File: src/rtl/mem_arbiter.sv
// -----------------------------------------------------------------------------
// mem_arbiter
//
// Shares one memory port between the CPU instruction-fetch requester (i_*)
// and the load/store requester (d_*). Each granted access holds the memory
// port for LATENCY cycles. Read data is registered into the owner's rdata
// register, and the owner's ready pulses for one cycle.
//
// Handshake: a requester raises req with its address/data stable and holds
// it until its ready pulses. ready is high for exactly one cycle, and rdata
// is valid from that cycle on until the next read by the same port. The
// arbiter samples requests only in IDLE. A requester that still holds req
// in the IDLE cycle after its ready starts a new transaction, so it must
// drop req in the cycle that follows ready to avoid a repeat. Dropping req
// mid-transaction has no effect: the transaction still completes.
//
// Parameters:
//   LATENCY   memory access cycles per transaction (1..15)
//   DATA_PRIO winner on simultaneous requests: 1 = data, 0 = instruction
//
// Build option:
//   MEM_ARB_RR_EN  when defined, simultaneous requests are resolved
//                  round-robin against a last-grant register, and
//                  DATA_PRIO is ignored.
//
// Ports:
//   clk, reset          clock; synchronous active-high reset
//   i_req/i_addr        instruction fetch request and address
//   i_ready/i_rdata     fetch completion pulse and registered fetch data
//   d_req/d_we/d_addr/d_wdata  load/store request
//                       (d_we: 0 = read, bit0 word, bit1 half, bit2 byte)
//   d_ready/d_rdata     load/store completion pulse and registered load data
//   m_addr/m_we/m_wdata/m_rdata  shared memory port
//   busy                high whenever the FSM is not IDLE
//   grant               {d,i} owner of the current transaction, 00 in IDLE
//   state_dbg           raw FSM state (0 IDLE, 1 ACCESS, 2 RESP)
// -----------------------------------------------------------------------------
module mem_arbiter #(
  parameter int unsigned LATENCY   = 1,
  parameter bit          DATA_PRIO = 1'b1
) (
  input  logic        clk,
  input  logic        reset,
  input  logic        i_req,
  input  logic [31:0] i_addr,
  output logic        i_ready,
  output logic [31:0] i_rdata,
  input  logic        d_req,
  input  logic [2:0]  d_we,
  input  logic [31:0] d_addr,
  input  logic [31:0] d_wdata,
  output logic        d_ready,
  output logic [31:0] d_rdata,
  output logic [31:0] m_addr,
  output logic [2:0]  m_we,
  output logic [31:0] m_wdata,
  input  logic [31:0] m_rdata,
  output logic        busy,
  output logic [1:0]  grant,
  output logic [1:0]  state_dbg
);

  typedef enum logic [1:0] {
    S_IDLE   = 2'd0,
    S_ACCESS = 2'd1,
    S_RESP   = 2'd2
  } state_t;

  localparam logic [3:0] CNT_INIT = 4'(LATENCY - 1);

  state_t      state;
  state_t      state_next;
  logic [3:0]  cnt;
  logic        owner_d;     // 1 = data port owns the transaction
  logic [31:0] lat_addr;
  logic [2:0]  lat_we;
  logic [31:0] lat_wdata;
  logic [31:0] i_rdata_q;
  logic [31:0] d_rdata_q;
  logic        any_req;
  logic        pick_d;      // winner if a grant happens this cycle
  logic        last_cycle;  // final ACCESS cycle: commit write / capture read

  assign any_req    = i_req | d_req;
  assign last_cycle = (state == S_ACCESS) && (cnt == 4'd0);

`ifdef MEM_ARB_RR_EN
  // Records which port won the most recent grant (1 = data). It resets to
  // instruction, so the first contended grant goes to the data port.
  logic last_grant_d;

  always_ff @(posedge clk) begin
    if (reset) begin
      last_grant_d <= 1'b0;
    end else if (state == S_IDLE && any_req) begin
      last_grant_d <= pick_d;
    end
  end

  always_comb begin
    pick_d = d_req;
    if (i_req && d_req) begin
      pick_d = ~last_grant_d;
    end
  end
`else
  always_comb begin
    pick_d = d_req;
    if (i_req && d_req) begin
      pick_d = DATA_PRIO;
    end
  end
`endif

  // ---------------------------------------------------------------------------
  // FSM: state register
  // ---------------------------------------------------------------------------
  always_ff @(posedge clk) begin
    if (reset) begin
      state <= S_IDLE;
    end else begin
      state <= state_next;
    end
  end

  // ---------------------------------------------------------------------------
  // FSM: next-state logic
  // ---------------------------------------------------------------------------
  always_comb begin
    state_next = state;
    case (state)
      S_IDLE:   if (any_req) state_next = S_ACCESS;
      S_ACCESS: if (cnt == 4'd0) state_next = S_RESP;
      S_RESP:   state_next = S_IDLE;
      default:  state_next = S_IDLE;
    endcase
  end

  // ---------------------------------------------------------------------------
  // FSM: outputs
  // ---------------------------------------------------------------------------
  always_comb begin
    busy    = (state != S_IDLE);
    grant   = 2'b00;
    i_ready = 1'b0;
    d_ready = 1'b0;
    m_we    = 3'b000;
    if (state != S_IDLE) begin
      grant = owner_d ? 2'b10 : 2'b01;
    end
    if (state == S_RESP) begin
      i_ready = ~owner_d;
      d_ready = owner_d;
    end
    // The write enable exists for one cycle only, so each store is committed
    // once. It is also blocked while reset is asserted.
    if (last_cycle && !reset) begin
      m_we = lat_we;
    end
  end

  assign m_addr    = lat_addr;
  assign m_wdata   = lat_wdata;
  assign i_rdata   = i_rdata_q;
  assign d_rdata   = d_rdata_q;
  assign state_dbg = state;

  // ---------------------------------------------------------------------------
  // Datapath: request latch, wait counter, read-data capture
  // ---------------------------------------------------------------------------
  always_ff @(posedge clk) begin
    if (reset) begin
      cnt       <= 4'd0;
      owner_d   <= 1'b0;
      lat_addr  <= 32'd0;
      lat_we    <= 3'b000;
      lat_wdata <= 32'd0;
      i_rdata_q <= 32'd0;
      d_rdata_q <= 32'd0;
    end else begin
      case (state)
        S_IDLE: begin
          if (any_req) begin
            // Only the winner's inputs are latched. The loser's inputs are
            // picked up when it is eventually granted.
            owner_d   <= pick_d;
            lat_addr  <= pick_d ? d_addr : i_addr;
            lat_we    <= pick_d ? d_we : 3'b000;
            lat_wdata <= pick_d ? d_wdata : 32'd0;
            cnt       <= CNT_INIT;
          end
        end
        S_ACCESS: begin
          if (cnt != 4'd0) begin
            cnt <= cnt - 4'd1;
          end else if (lat_we == 3'b000) begin
            // Stores leave the owner's rdata untouched.
            if (owner_d) begin
              d_rdata_q <= m_rdata;
            end else begin
              i_rdata_q <= m_rdata;
            end
          end
        end
        default: ;
      endcase
    end
  end

endmodule
File: config.mk
export PLATFORM = ihp-sg13g2
export DESIGN_NAME = mem_arbiter
export DESIGN_NICKNAME = d
export VERILOG_FILES = /design/src/rtl/mem_arbiter.sv
export SDC_FILE = /design/constraint.sdc
export NUM_CORES = 1
export LEC_CHECK = 0
export BUFFER_PORTS_ARGS = -buffer_cell sg13g2_buf_2
export CELL_PAD_IN_SITES_DETAIL_PLACEMENT = 1
export CELL_PAD_IN_SITES_GLOBAL_PLACEMENT = 2
export CORE_ASPECT_RATIO = 2
export CORE_MARGIN = 20
export CORE_UTILIZATION = 32
export CTS_BUF_LIST = sg13g2_buf_8
export DETAILED_ROUTE_END_ITERATION = 10
export GPL_ROUTABILITY_DRIVEN = 0
export GPL_TIMING_DRIVEN = 0
export PLACE_DENSITY = 0.92
export SKIP_LAST_GASP = 1
export SYNTH_ARGS = -nofsm -noshare
export SYNTH_HDL_FRONTEND = slang
export SYNTH_SLANG_ARGS = --single-unit
File: constraint.sdc
create_clock -name clk -period 1.6 [get_ports clk]
set_clock_uncertainty 0.2 [all_clocks]
set_input_delay 0.32 -clock clk [delete_from_list [all_inputs] [get_ports clk]]
set_output_delay 0.32 -clock clk [all_outputs]
set_load 0.01 [all_outputs]
==> out/results.ini, run 1 <==
[status]
status = complete, but fails checks
violations = max-fanout violations, negative setup slack

[layout]
final_nets = 1348
area_delta_synth_final_pct = 55.3
antenna_cells = 0
drive_gt1_frac = 0.360

[cts]
clkLatencyLatePin_ns = 0.30
clkTransAtPathRegs_ns = 0.03
numClockSinks = 138
cts_buffer_depth = 3
cts_tree = built
cts-root-buf = buf_8
htreeDepth = 5
cts_buffers = 49

[logic_synthesis]
syn_inst = 629
ys_ff_latch = 138
synthTopCellsByArea = dfrbpq_1 59%, nor2_1 6.9%, nand2_1 6.3%
netlist_area_mm2 = 0.0115
synth-main-ff-cell = dfrbpq_1
yosys_warnings = 1
synth-seq-area-share = 0.590
synth_commonest_cells = 138 x dfrbpq_1, 109 x nor2_1, 99 x nand2_1, 37 x a21oi_1, 36 x a22oi_1
syn_avg_cell_area_um2 = 18.2
synth_top_area_share = 0.590
synth_top_area_cell = dfrbpq_1
synth.distinct_cells = 26
yosysMostFrequentCell = dfrbpq_1

[hold_path]
hold_depth = 3
hp-class = input pin to register

[timing]
fin_crit_sh = 1.01
setup_tns_ns = -0.0209
final.min_clock_period_ns = 1.62
slew_headroom = 0.882
finalWorstSetupSlack_ns = -0.0209
setup_violations = 1
rsz0062_at_grt = true
maxSlewViolCount = 0
fanout_violations = 1
hold_viol = 0
max_freq_mhz = 617
finalHoldWorstSlack_ns = 0.0180
worst_slew_pin_slew_ns = 0.295

[power_and_ir_drop]
leakage_uw = 1.10
ir_drop_uv = 17900
power.density_mw_per_mm2 = 543

[worst_setup_path]
rr_endpoint = m_wdata[15]
slowest_stage = or4_1
worstPathArrival_ns = 1.10
slowest_delay_ns = 0.23
crit_path_end = m_we[2]
crit_chain = or4_1 > nor3_2 > and2_2 > buf_8
cp_num_buf_inv = 1
critPathRequiredTime_ns = 1.08
criticalPathCategory = register to output port
end_kind = output port
start_kind = register
startpoint = cnt[3]
cp_top_family = simple AND/OR/NAND/NOR gates
reg2reg_depth = 8
rrSetupSlack_ns = 0.02
r2r-start = state_dbg[1]
crit_fanout = 4
crit_cells = 4

[die]
ioPinCount = 273
taps = 0
dieWidth_um = 174
initial_core_util = 0.324
die_h_um = 308
die_area_mm2 = 0.0534
std_cell_rows = 70
coreArea_mm2 = 0.0353

[detailed_routing]
vias = 6253
ant_nets = 0
wire_per_inst_um = 30.6
via_per_inst = 5.12
routed_wl_um = 37400
drt-initial-drc-count = 247
route.detailed.drc = 0
first_pass_iters = 4

[flow_run]
maxCapViolCount = 0

[global_routing]
grt_max_degree = 17
grt_pass1_vias = 6803
grt_pass1_wl_um = 54600
globalRouteOverflowTotal = 0
grtUsageTotal = 0.0940
antenna_found_initial = 0

[placement]
portBuffers = 270
pre_cts_slack_ns = -0.371
place_hpwl_um = 29300

worst register-to-register path, stage delays in order (launching register included):
cell and delay [ns]:
dfrbpq_1 0.23, nor2_2 0.12, and2_1 0.11, buf_2 0.07
buf_2 0.14, buf_2 0.13, buf_2 0.15, a22oi_1 0.11
nor2_1 0.17
cell usage in the layout, fill, tap and decap left out, types with 2 or more instances in the layout:
cell type and count:
tiehi 138, a21oi_2 30, buf_4 4, nor4_1 3, nor3_1 34, dlygate4sd3_1 64
a22oi_1 36, nand2b_1 4, nand2_2 30, a21oi_1 37, dfrbpq_2 5, nor2b_1 2
inv_1 13, buf_1 67, and2_1 5, nor4_2 2, mux2_1 32, buf_2 304
buf_8 57, nand2_1 99, nand3_1 3, dfrbpq_1 133, nor2_1 108
layer usage:
metal   vias up  track usage  wire length (um)
Metal5        -            0                 0
Metal1     3256            -                 -
Metal2     2906        0.260             21500
Metal3       91        0.131             15000
Metal4        0      0.00128               882
timing repair:
item | 4_1_cts | 5_1_grt
resized for setup | 12 | 32
hold buffers | 62 | 2
setup endpoints to repair | 86 | 85
hold endpoints to repair | 90 | 2
pin swaps | 5 | 8
setup buffers | 4 | 14
through the flow:
step / instances / instance area [um^2] / util / total power (uW)
2_1_floorplan: 766 / 12400 / - / 5570
3_3_place_gp: 1036 / 14900 / 0.422 / 6030
3_5_place_dp: 1081 / 15200 / 0.431 / 6120
4_1_cts: 1206 / 17500 / 0.496 / 9680
5_1_grt: 1221 / 17800 / 0.504 / 10000
6_report: 1221 / 17800 / 0.504 / 9670
power by group:
part	switching, uW	internal (uW)	total (uW)
logic	628	548	1180
clock network	1180	2260	3430
registers	85.0	4970	5060
total	1890	7770	9670
layout make-up:
class	instances	area [um^2]
plain buffers	51	454
repair buffers	397	4130
fillers	2449	17500
multi-input cells	435	4210
inverters	3	16.3
clock buffers	49	1160
clock inverters	10	54.4
flip-flops and latches	138	6770
tie cells	138	1000
logic make-up (layout without fill, tap and decap cells):
group           Yosys count  in the layout  synth area share
simple gates            299            299             0.213
flops                   138            138             0.590
compound gates          104            104             0.102
buf+inv                  55            510            0.0429
mux                      32             32            0.0507
other cells               1            138          0.000634
sequential cells by signal (all words and copies together), names as in the netlist:
| signal | flops |
|---|---|
| cnt | 4 |
| d_rdata | 32 |
| i_rdata | 32 |
| lat_we | 3 |
| m_addr | 32 |
| m_wdata | 32 |
| owner_d | 1 |
| state_dbg | 2 |
worst min path at each step:
| stage | start | endpoint | slack, ns |
|---|---|---|---|
| finish | d_wdata[9] | m_wdata[9] | 0.02 |
| global route | d_wdata[9] | m_wdata[9] | 0.002 |
| CTS | d_wdata[13] | m_wdata[13] | 0.0002 |
| detailed placement | d_rdata[31] | d_rdata[31] | 0.09 |
| global placement | i_rdata[25] | i_rdata[25] | 0.08 |
| floorplan | cnt[3] | cnt[3] | 0.09 |
No activity file was read; power rests on OpenSTA's default activity.
==> run 2: changes to the inputs <==
--- a/config.mk
+++ b/config.mk
@@ -5,17 +5,18 @@
 export SDC_FILE = /design/constraint.sdc
 export NUM_CORES = 1
 export LEC_CHECK = 0
+export ABC_AREA = 1
 export BUFFER_PORTS_ARGS = -buffer_cell sg13g2_buf_2
 export CELL_PAD_IN_SITES_DETAIL_PLACEMENT = 1
 export CELL_PAD_IN_SITES_GLOBAL_PLACEMENT = 2
 export CORE_ASPECT_RATIO = 2
 export CORE_MARGIN = 20
-export CORE_UTILIZATION = 32
-export CTS_BUF_LIST = sg13g2_buf_8
+export CORE_UTILIZATION = 31
 export DETAILED_ROUTE_END_ITERATION = 10
 export GPL_ROUTABILITY_DRIVEN = 0
 export GPL_TIMING_DRIVEN = 0
-export PLACE_DENSITY = 0.92
+export PLACE_DENSITY = 0.91
+export REMOVE_ABC_BUFFERS = 1
 export SKIP_LAST_GASP = 1
 export SYNTH_ARGS = -nofsm -noshare
 export SYNTH_HDL_FRONTEND = slang
==> run 2 against run 1 <==
The flow still finishes with violations (max-fanout violations, negative setup slack). Routed wire length increased by 2.6%. Sequential cell count stayed put. Setup slack got worse by 0.19 ns. Non-clock buffer count grew 61. Critical path type unchanged. Critical endpoint is now m_we[1]. Largest cell class unchanged. Largest power group unchanged.
==> out/results.ini, run 2 <==
[worst_setup_path]
start_kind = register
criticalPathCategory = register to output port
rrSetupSlack_ns = -0.13
worstPathArrival_ns = 1.29
end_kind = output port
r2r-start = cnt[0]
crit_fanout = 4
critPathRequiredTime_ns = 1.08
rr_endpoint = state_dbg[1]
reg2reg_depth = 17

[logic_synthesis]
yosysMostFrequentCell = dfrbpq_1
ys_ff_latch = 138
syn_inst = 742
netlist_area_mm2 = 0.0121
synthTopCellsByArea = dfrbpq_1 56%, a21oi_1 9.9%, nor2_1 6.2%
synth-main-ff-cell = dfrbpq_1
syn_avg_cell_area_um2 = 16.2
synth_commonest_cells = 138 x dfrbpq_1, 132 x a21oi_1, 103 x nor2_1, 74 x nand2_1, 69 x nand3_1
synth_top_area_share = 0.561
synth-seq-area-share = 0.561
synth_top_area_cell = dfrbpq_1
synth.distinct_cells = 23
yosys_warnings = 1

[cts]
clkLatencyLatePin_ns = 0.37
htreeDepth = 5
cts_buffers = 49
numClockSinks = 138
clkTransAtPathRegs_ns = 0.02
cts_buffer_depth = 3
cts_tree = built
cts-root-buf = buf_8

[detailed_routing]
drt-initial-drc-count = 299
route.detailed.drc = 0
ant_nets = 0
wire_per_inst_um = 27.8
routed_wl_um = 38400
first_pass_iters = 4
via_per_inst = 5.13
vias = 7082

[timing]
worst_slew_pin_slew_ns = 0.197
finalWorstSetupSlack_ns = -0.210
setup_violations = 4
maxSlewViolCount = 0
setup_tns_ns = -0.716
rsz0062_at_grt = true
fin_crit_sh = 1.13
final.min_clock_period_ns = 1.81
max_freq_mhz = 553
slew_headroom = 0.921
fanout_violations = 1
finalHoldWorstSlack_ns = 0.0247
hold_viol = 0

[layout]
drive_gt1_frac = 0.281
layout_commonest_cell = buf_2
antenna_cells = 0
most-common-layout-cells = 301 x buf_2, 138 x tiehi, 134 x dfrbpq_1, 132 x a21oi_1, 101 x nor2_1
area_delta_synth_final_pct = 59.4
design_area_mm2 = 0.0192
register_area_mm2 = 0.00677
fill_cells = 2665
final_nets = 1508
multiInputGateArea_mm2 = 0.00429

[die]
die_h_um = 319
taps = 0
initial_core_util = 0.314
ioPinCount = 273
std_cell_rows = 73
dieWidth_um = 179
die_area_mm2 = 0.0572
coreArea_mm2 = 0.0384

[hold_path]
min_to = i_rdata[29]
hold_depth = 5
hp-class = input pin to register
hp-start = m_rdata[29]

[power_and_ir_drop]
total_power_uw = 11700
leakage_uw = 1.21
ir_drop_uv = 8810
power.density_mw_per_mm2 = 608

[placement]
portBuffers = 272
placed_area_mm2 = 0.0155
place_hpwl_um = 27000
pre_cts_slack_ns = -0.708

[status]
status = complete, but fails checks
violations = max-fanout violations, negative setup slack

[global_routing]
grt_max_degree = 17
grtUsageTotal = 0.0901
antenna_found_initial = 0
grt_pass1_wl_um = 57500
globalRouteOverflowTotal = 0
grt_pass1_vias = 7752

[flow_run]
maxCapViolCount = 0

-- run 2: changes by cell type after synthesis, moves of 10 or more --
cell	before	now
a21oi_1	37	132
nand3_1	3	69
inv_1	3	41
nor2b_1	3	38
nor3_1	35	2
o21ai_1	1	34
mux2_1	32	0
a21oi_2	30	0
nand2_2	30	0
nand2_1	99	74
buf_8	4	14
-- run 2: cells by family (layout without fill, tap and decap cells) --
kind of cell	after synthesis	count (layout)	synth area share
AND/OR/NAND/NOR	293	293	0.195
AO/OA/AOI/OAI	201	201	0.156
flip-flops	138	138	0.561
buffers and inverters	108	610	0.0854
other	1	138	0.000602
XOR/XNOR	1	1	0.00120
-- run 2: routing by layer --
layer	track usage	vias to the layer above	wire length (um)
Metal1	-	3738	-
Metal2	0.235	3258	21700
Metal3	0.132	86	16000
Metal4	0.00284	0	642
Metal5	0	-	0
-- run 2: final cells by class --
cell class / count / share of cell area
Clock buffer: 49 / 0.0783
Tie cell: 138 / 0.0521
Clock inverter: 10 / 0.00283
Sequential cell: 138 / 0.352
Timing Repair Buffer: 509 / 0.279
Inverter: 42 / 0.0122
Multi-Input combinational cell: 495 / 0.223
-- run 2: critical path, cell delays in order (launching register included) --
cell and delay, ns:
dfrbpq_2 0.19, nor2_2 0.06, nand3_1 0.11, nor2b_2 0.11
buf_2 0.12, nand2_2 0.07, buf_1 0.08, nor2b_1 0.06
buf_2 0.11
-- run 2: timing repair --
item                                   4_1_cts  5_1_grt
setup buffers                               29        9
pin swaps                                    4        5
endpoints found under the hold margin       73        2
gates resized for setup                     33       61
setup endpoints to repair                   97      115
hold buffers                                95        2
-- run 2: worst max-delay path by stage --
stage	startpoint	end	cells after the start
final	cnt[0]	m_we[1]	8
after global routing	cnt[0]	m_we[1]	8
after CTS	cnt[1]	m_we[2]	8
after detailed placement	d_req	m_addr[13]	12
after global placement	lat_we[0]	i_rdata[16]	4
after floorplan	owner_d	d_rdata[0]	5
-- run 2: stage by stage --
stage               utilization  cells
floorplan                     -    813
global placement          0.383   1085
detailed placement        0.404   1193
CTS                       0.492   1373
global route              0.500   1381
finish                    0.500   1381
-- run 2: power breakdown --
part | total [uW] | internal, uW | switching [uW]
logic | 2070 | 950 | 1120
registers | 5340 | 5210 | 138
clock network | 4270 | 2980 | 1290
total | 11700 | 9140 | 2540
==> run 3: changes to the inputs <==
--- a/config.mk
+++ b/config.mk
@@ -5,17 +5,16 @@
 export SDC_FILE = /design/constraint.sdc
 export NUM_CORES = 1
 export LEC_CHECK = 0
-export ABC_AREA = 1
 export BUFFER_PORTS_ARGS = -buffer_cell sg13g2_buf_2
 export CELL_PAD_IN_SITES_DETAIL_PLACEMENT = 1
 export CELL_PAD_IN_SITES_GLOBAL_PLACEMENT = 2
 export CORE_ASPECT_RATIO = 2
 export CORE_MARGIN = 20
-export CORE_UTILIZATION = 31
+export CORE_UTILIZATION = 32
 export DETAILED_ROUTE_END_ITERATION = 10
 export GPL_ROUTABILITY_DRIVEN = 0
 export GPL_TIMING_DRIVEN = 0
-export PLACE_DENSITY = 0.91
+export PLACE_DENSITY = 0.92
 export REMOVE_ABC_BUFFERS = 1
 export SKIP_LAST_GASP = 1
 export SYNTH_ARGS = -nofsm -noshare
==> run 3 against run 2 <==
The flow still finishes with violations (max-fanout violations, negative setup slack). Global-route usage about the same. Worst hold slack better by 0.018 ns. Routed wire length down 6.9%. First-iteration DRC count down 6.4%. Register-to-register slack better by 0.18 ns. Design area down 6.3%. Via count down 13%. Total power down 10%. Sequential power down 5.4%. Sequential share of layout area up 2.4 points.
==> out/results.ini, run 3 (synthesis results as in run 1) <==
[status]
status = complete, but fails checks
violations = max-fanout violations, negative setup slack

[layout]
area_delta_synth_final_pct = 57.2
register_area_mm2 = 0.00677
design_area_mm2 = 0.0180
drive_gt1_frac = 0.354
final_nets = 1335
fill_cells = 2402
multiInputGateArea_mm2 = 0.00421
most-common-layout-cells = 291 x buf_2, 138 x tiehi, 134 x dfrbpq_1, 108 x nor2_1, 99 x nand2_1
antenna_cells = 0
layout_commonest_cell = buf_2

[worst_setup_path]
startpoint = state_dbg[1]
rr_endpoint = m_wdata[22]
critPathRequiredTime_ns = 1.08
start_kind = register
end_kind = output port
r2r-start = state_dbg[1]
reg2reg_depth = 8
worstPathArrival_ns = 1.17
criticalPathCategory = register to output port
crit_fanout = 5
rrSetupSlack_ns = 0.05

[detailed_routing]
ant_nets = 0
first_pass_iters = 4
vias = 6182
via_per_inst = 5.12
route.detailed.drc = 0
drt-initial-drc-count = 280
routed_wl_um = 35800
wire_per_inst_um = 29.6

[hold_path]
hp-start = i_addr[26]
min_to = m_addr[26]
hp-class = input pin to register
hold_depth = 4

[global_routing]
grtUsageTotal = 0.0897
globalRouteOverflowTotal = 0
antenna_found_initial = 0
grt_pass1_vias = 6663
grt_max_degree = 17
grt_pass1_wl_um = 52300

[timing]
finalWorstSetupSlack_ns = -0.0932
fanout_violations = 1
worst_slew_pin_slew_ns = 0.257
rsz0062_at_grt = true
setup_tns_ns = -0.290
fin_crit_sh = 1.06
maxSlewViolCount = 0
max_freq_mhz = 591
hold_viol = 0
slew_headroom = 0.897
setup_violations = 4
final.min_clock_period_ns = 1.69

[power_and_ir_drop]
swShare = 0.190
p_switching_uw = 1990
leakage_uw = 1.10
p_seq_frac = 0.483
p_comb_frac = 0.109
power.share.clock = 0.409
p_int_uw = 8480
ir_drop_uv = 5520
power.density_mw_per_mm2 = 581

[die]
die_area_mm2 = 0.0534
ioPinCount = 273
initial_core_util = 0.324
die_h_um = 308
std_cell_rows = 70
coreArea_mm2 = 0.0353
dieWidth_um = 174
taps = 0

[placement]
placed_area_mm2 = 0.0150
place_hpwl_um = 27200
portBuffers = 272
pre_cts_slack_ns = -0.663

[cts]
cts_buffer_depth = 3
htreeDepth = 5
clkLatencyLatePin_ns = 0.37
cts_tree = built
cts_buffers = 49
cts-root-buf = buf_8
numClockSinks = 138
clkTransAtPathRegs_ns = 0.03

[flow_run]
maxCapViolCount = 0

## run 3: cell types whose count changed in the layout (fill, tap and decap cells not counted), sizes merged, moves of 33 or more
| cell | before | now |
|---|---|---|
| nor2b | 40 | 3 |
| o21ai | 34 | 1 |
| inv | 52 | 13 |
| nand2 | 74 | 129 |
| nand3 | 69 | 3 |
| a21oi | 132 | 67 |
| buf | 461 | 416 |
| nor3 | 2 | 35 |
## run 3: through the flow
stage / hold WS, ns / total power [uW] / utilization / cells
finish: 0.0429 / 10500 / 0.510 / 1208
detailed placement: 0.0863 / 6070 / 0.424 / 1060
global route: 0.0111 / 10800 / 0.510 / 1208
CTS: 0.0111 / 10500 / 0.506 / 1205
global placement: 0.0811 / 6000 / 0.409 / 986
floorplan: 0.0865 / 5500 / - / 714
## run 3: worst max-delay path: stages (launching register included)
cell	delay, ns
dfrbpq_1	0.22
nand2b_2	0.18
nor3_2	0.12
buf_2	0.11
and2_1	0.10
buf_8	0.08
## run 3: area by class of cell
class | count | share of cell area
Clock buffer | 49 | 0.0836
Clock inverter | 10 | 0.00302
Tie cell | 138 | 0.0556
Multi-Input combinational cell | 435 | 0.234
Timing Repair Buffer | 435 | 0.247
Inverter | 3 | 0.000907
Sequential cell | 138 | 0.376
## run 3: power groups by stage
stage | Clock [uW] | Sequential, uW | Combinational [uW]
3_3_place_gp | 0 | 5070 | 929
5_1_grt | 4510 | 5060 | 1260
6_report | 4280 | 5050 | 1140
4_1_cts | 4330 | 5050 | 1120
2_1_floorplan | 0 | 5120 | 380
3_5_place_dp | 0 | 5080 | 981
## run 3: repair_timing
action,4_1_cts,5_1_grt
hold buffers,68,0
gates cloned,0,0
setup endpoints to repair,112,117
pin swaps,7,3
hold endpoints to repair,100,0
gates resized for setup,20,33
setup buffers,18,8
## run 3: worst max path at each step
stage / cells after the start / end / slack (ns)
floorplan: 4 / d_rdata[0] / -0.66
global placement: 5 / m_wdata[17] / -1.61
detailed placement: 10 / m_wdata[24] / -0.66
CTS: 4 / m_we[1] / -0.13
global route: 5 / m_we[1] / -0.18
finish: 5 / m_we[1] / -0.09
## run 3: per-layer routing
| layer | track usage | vias to the layer above | wire length, um |
|---|---|---|---|
| Metal3 | 0.129 | 95 | 14800 |
| Metal2 | 0.243 | 2858 | 20000 |
| Metal4 | 0.000770 | 0 | 970 |
| Metal1 | - | 3229 | - |
| Metal5 | 0 | - | 0 |
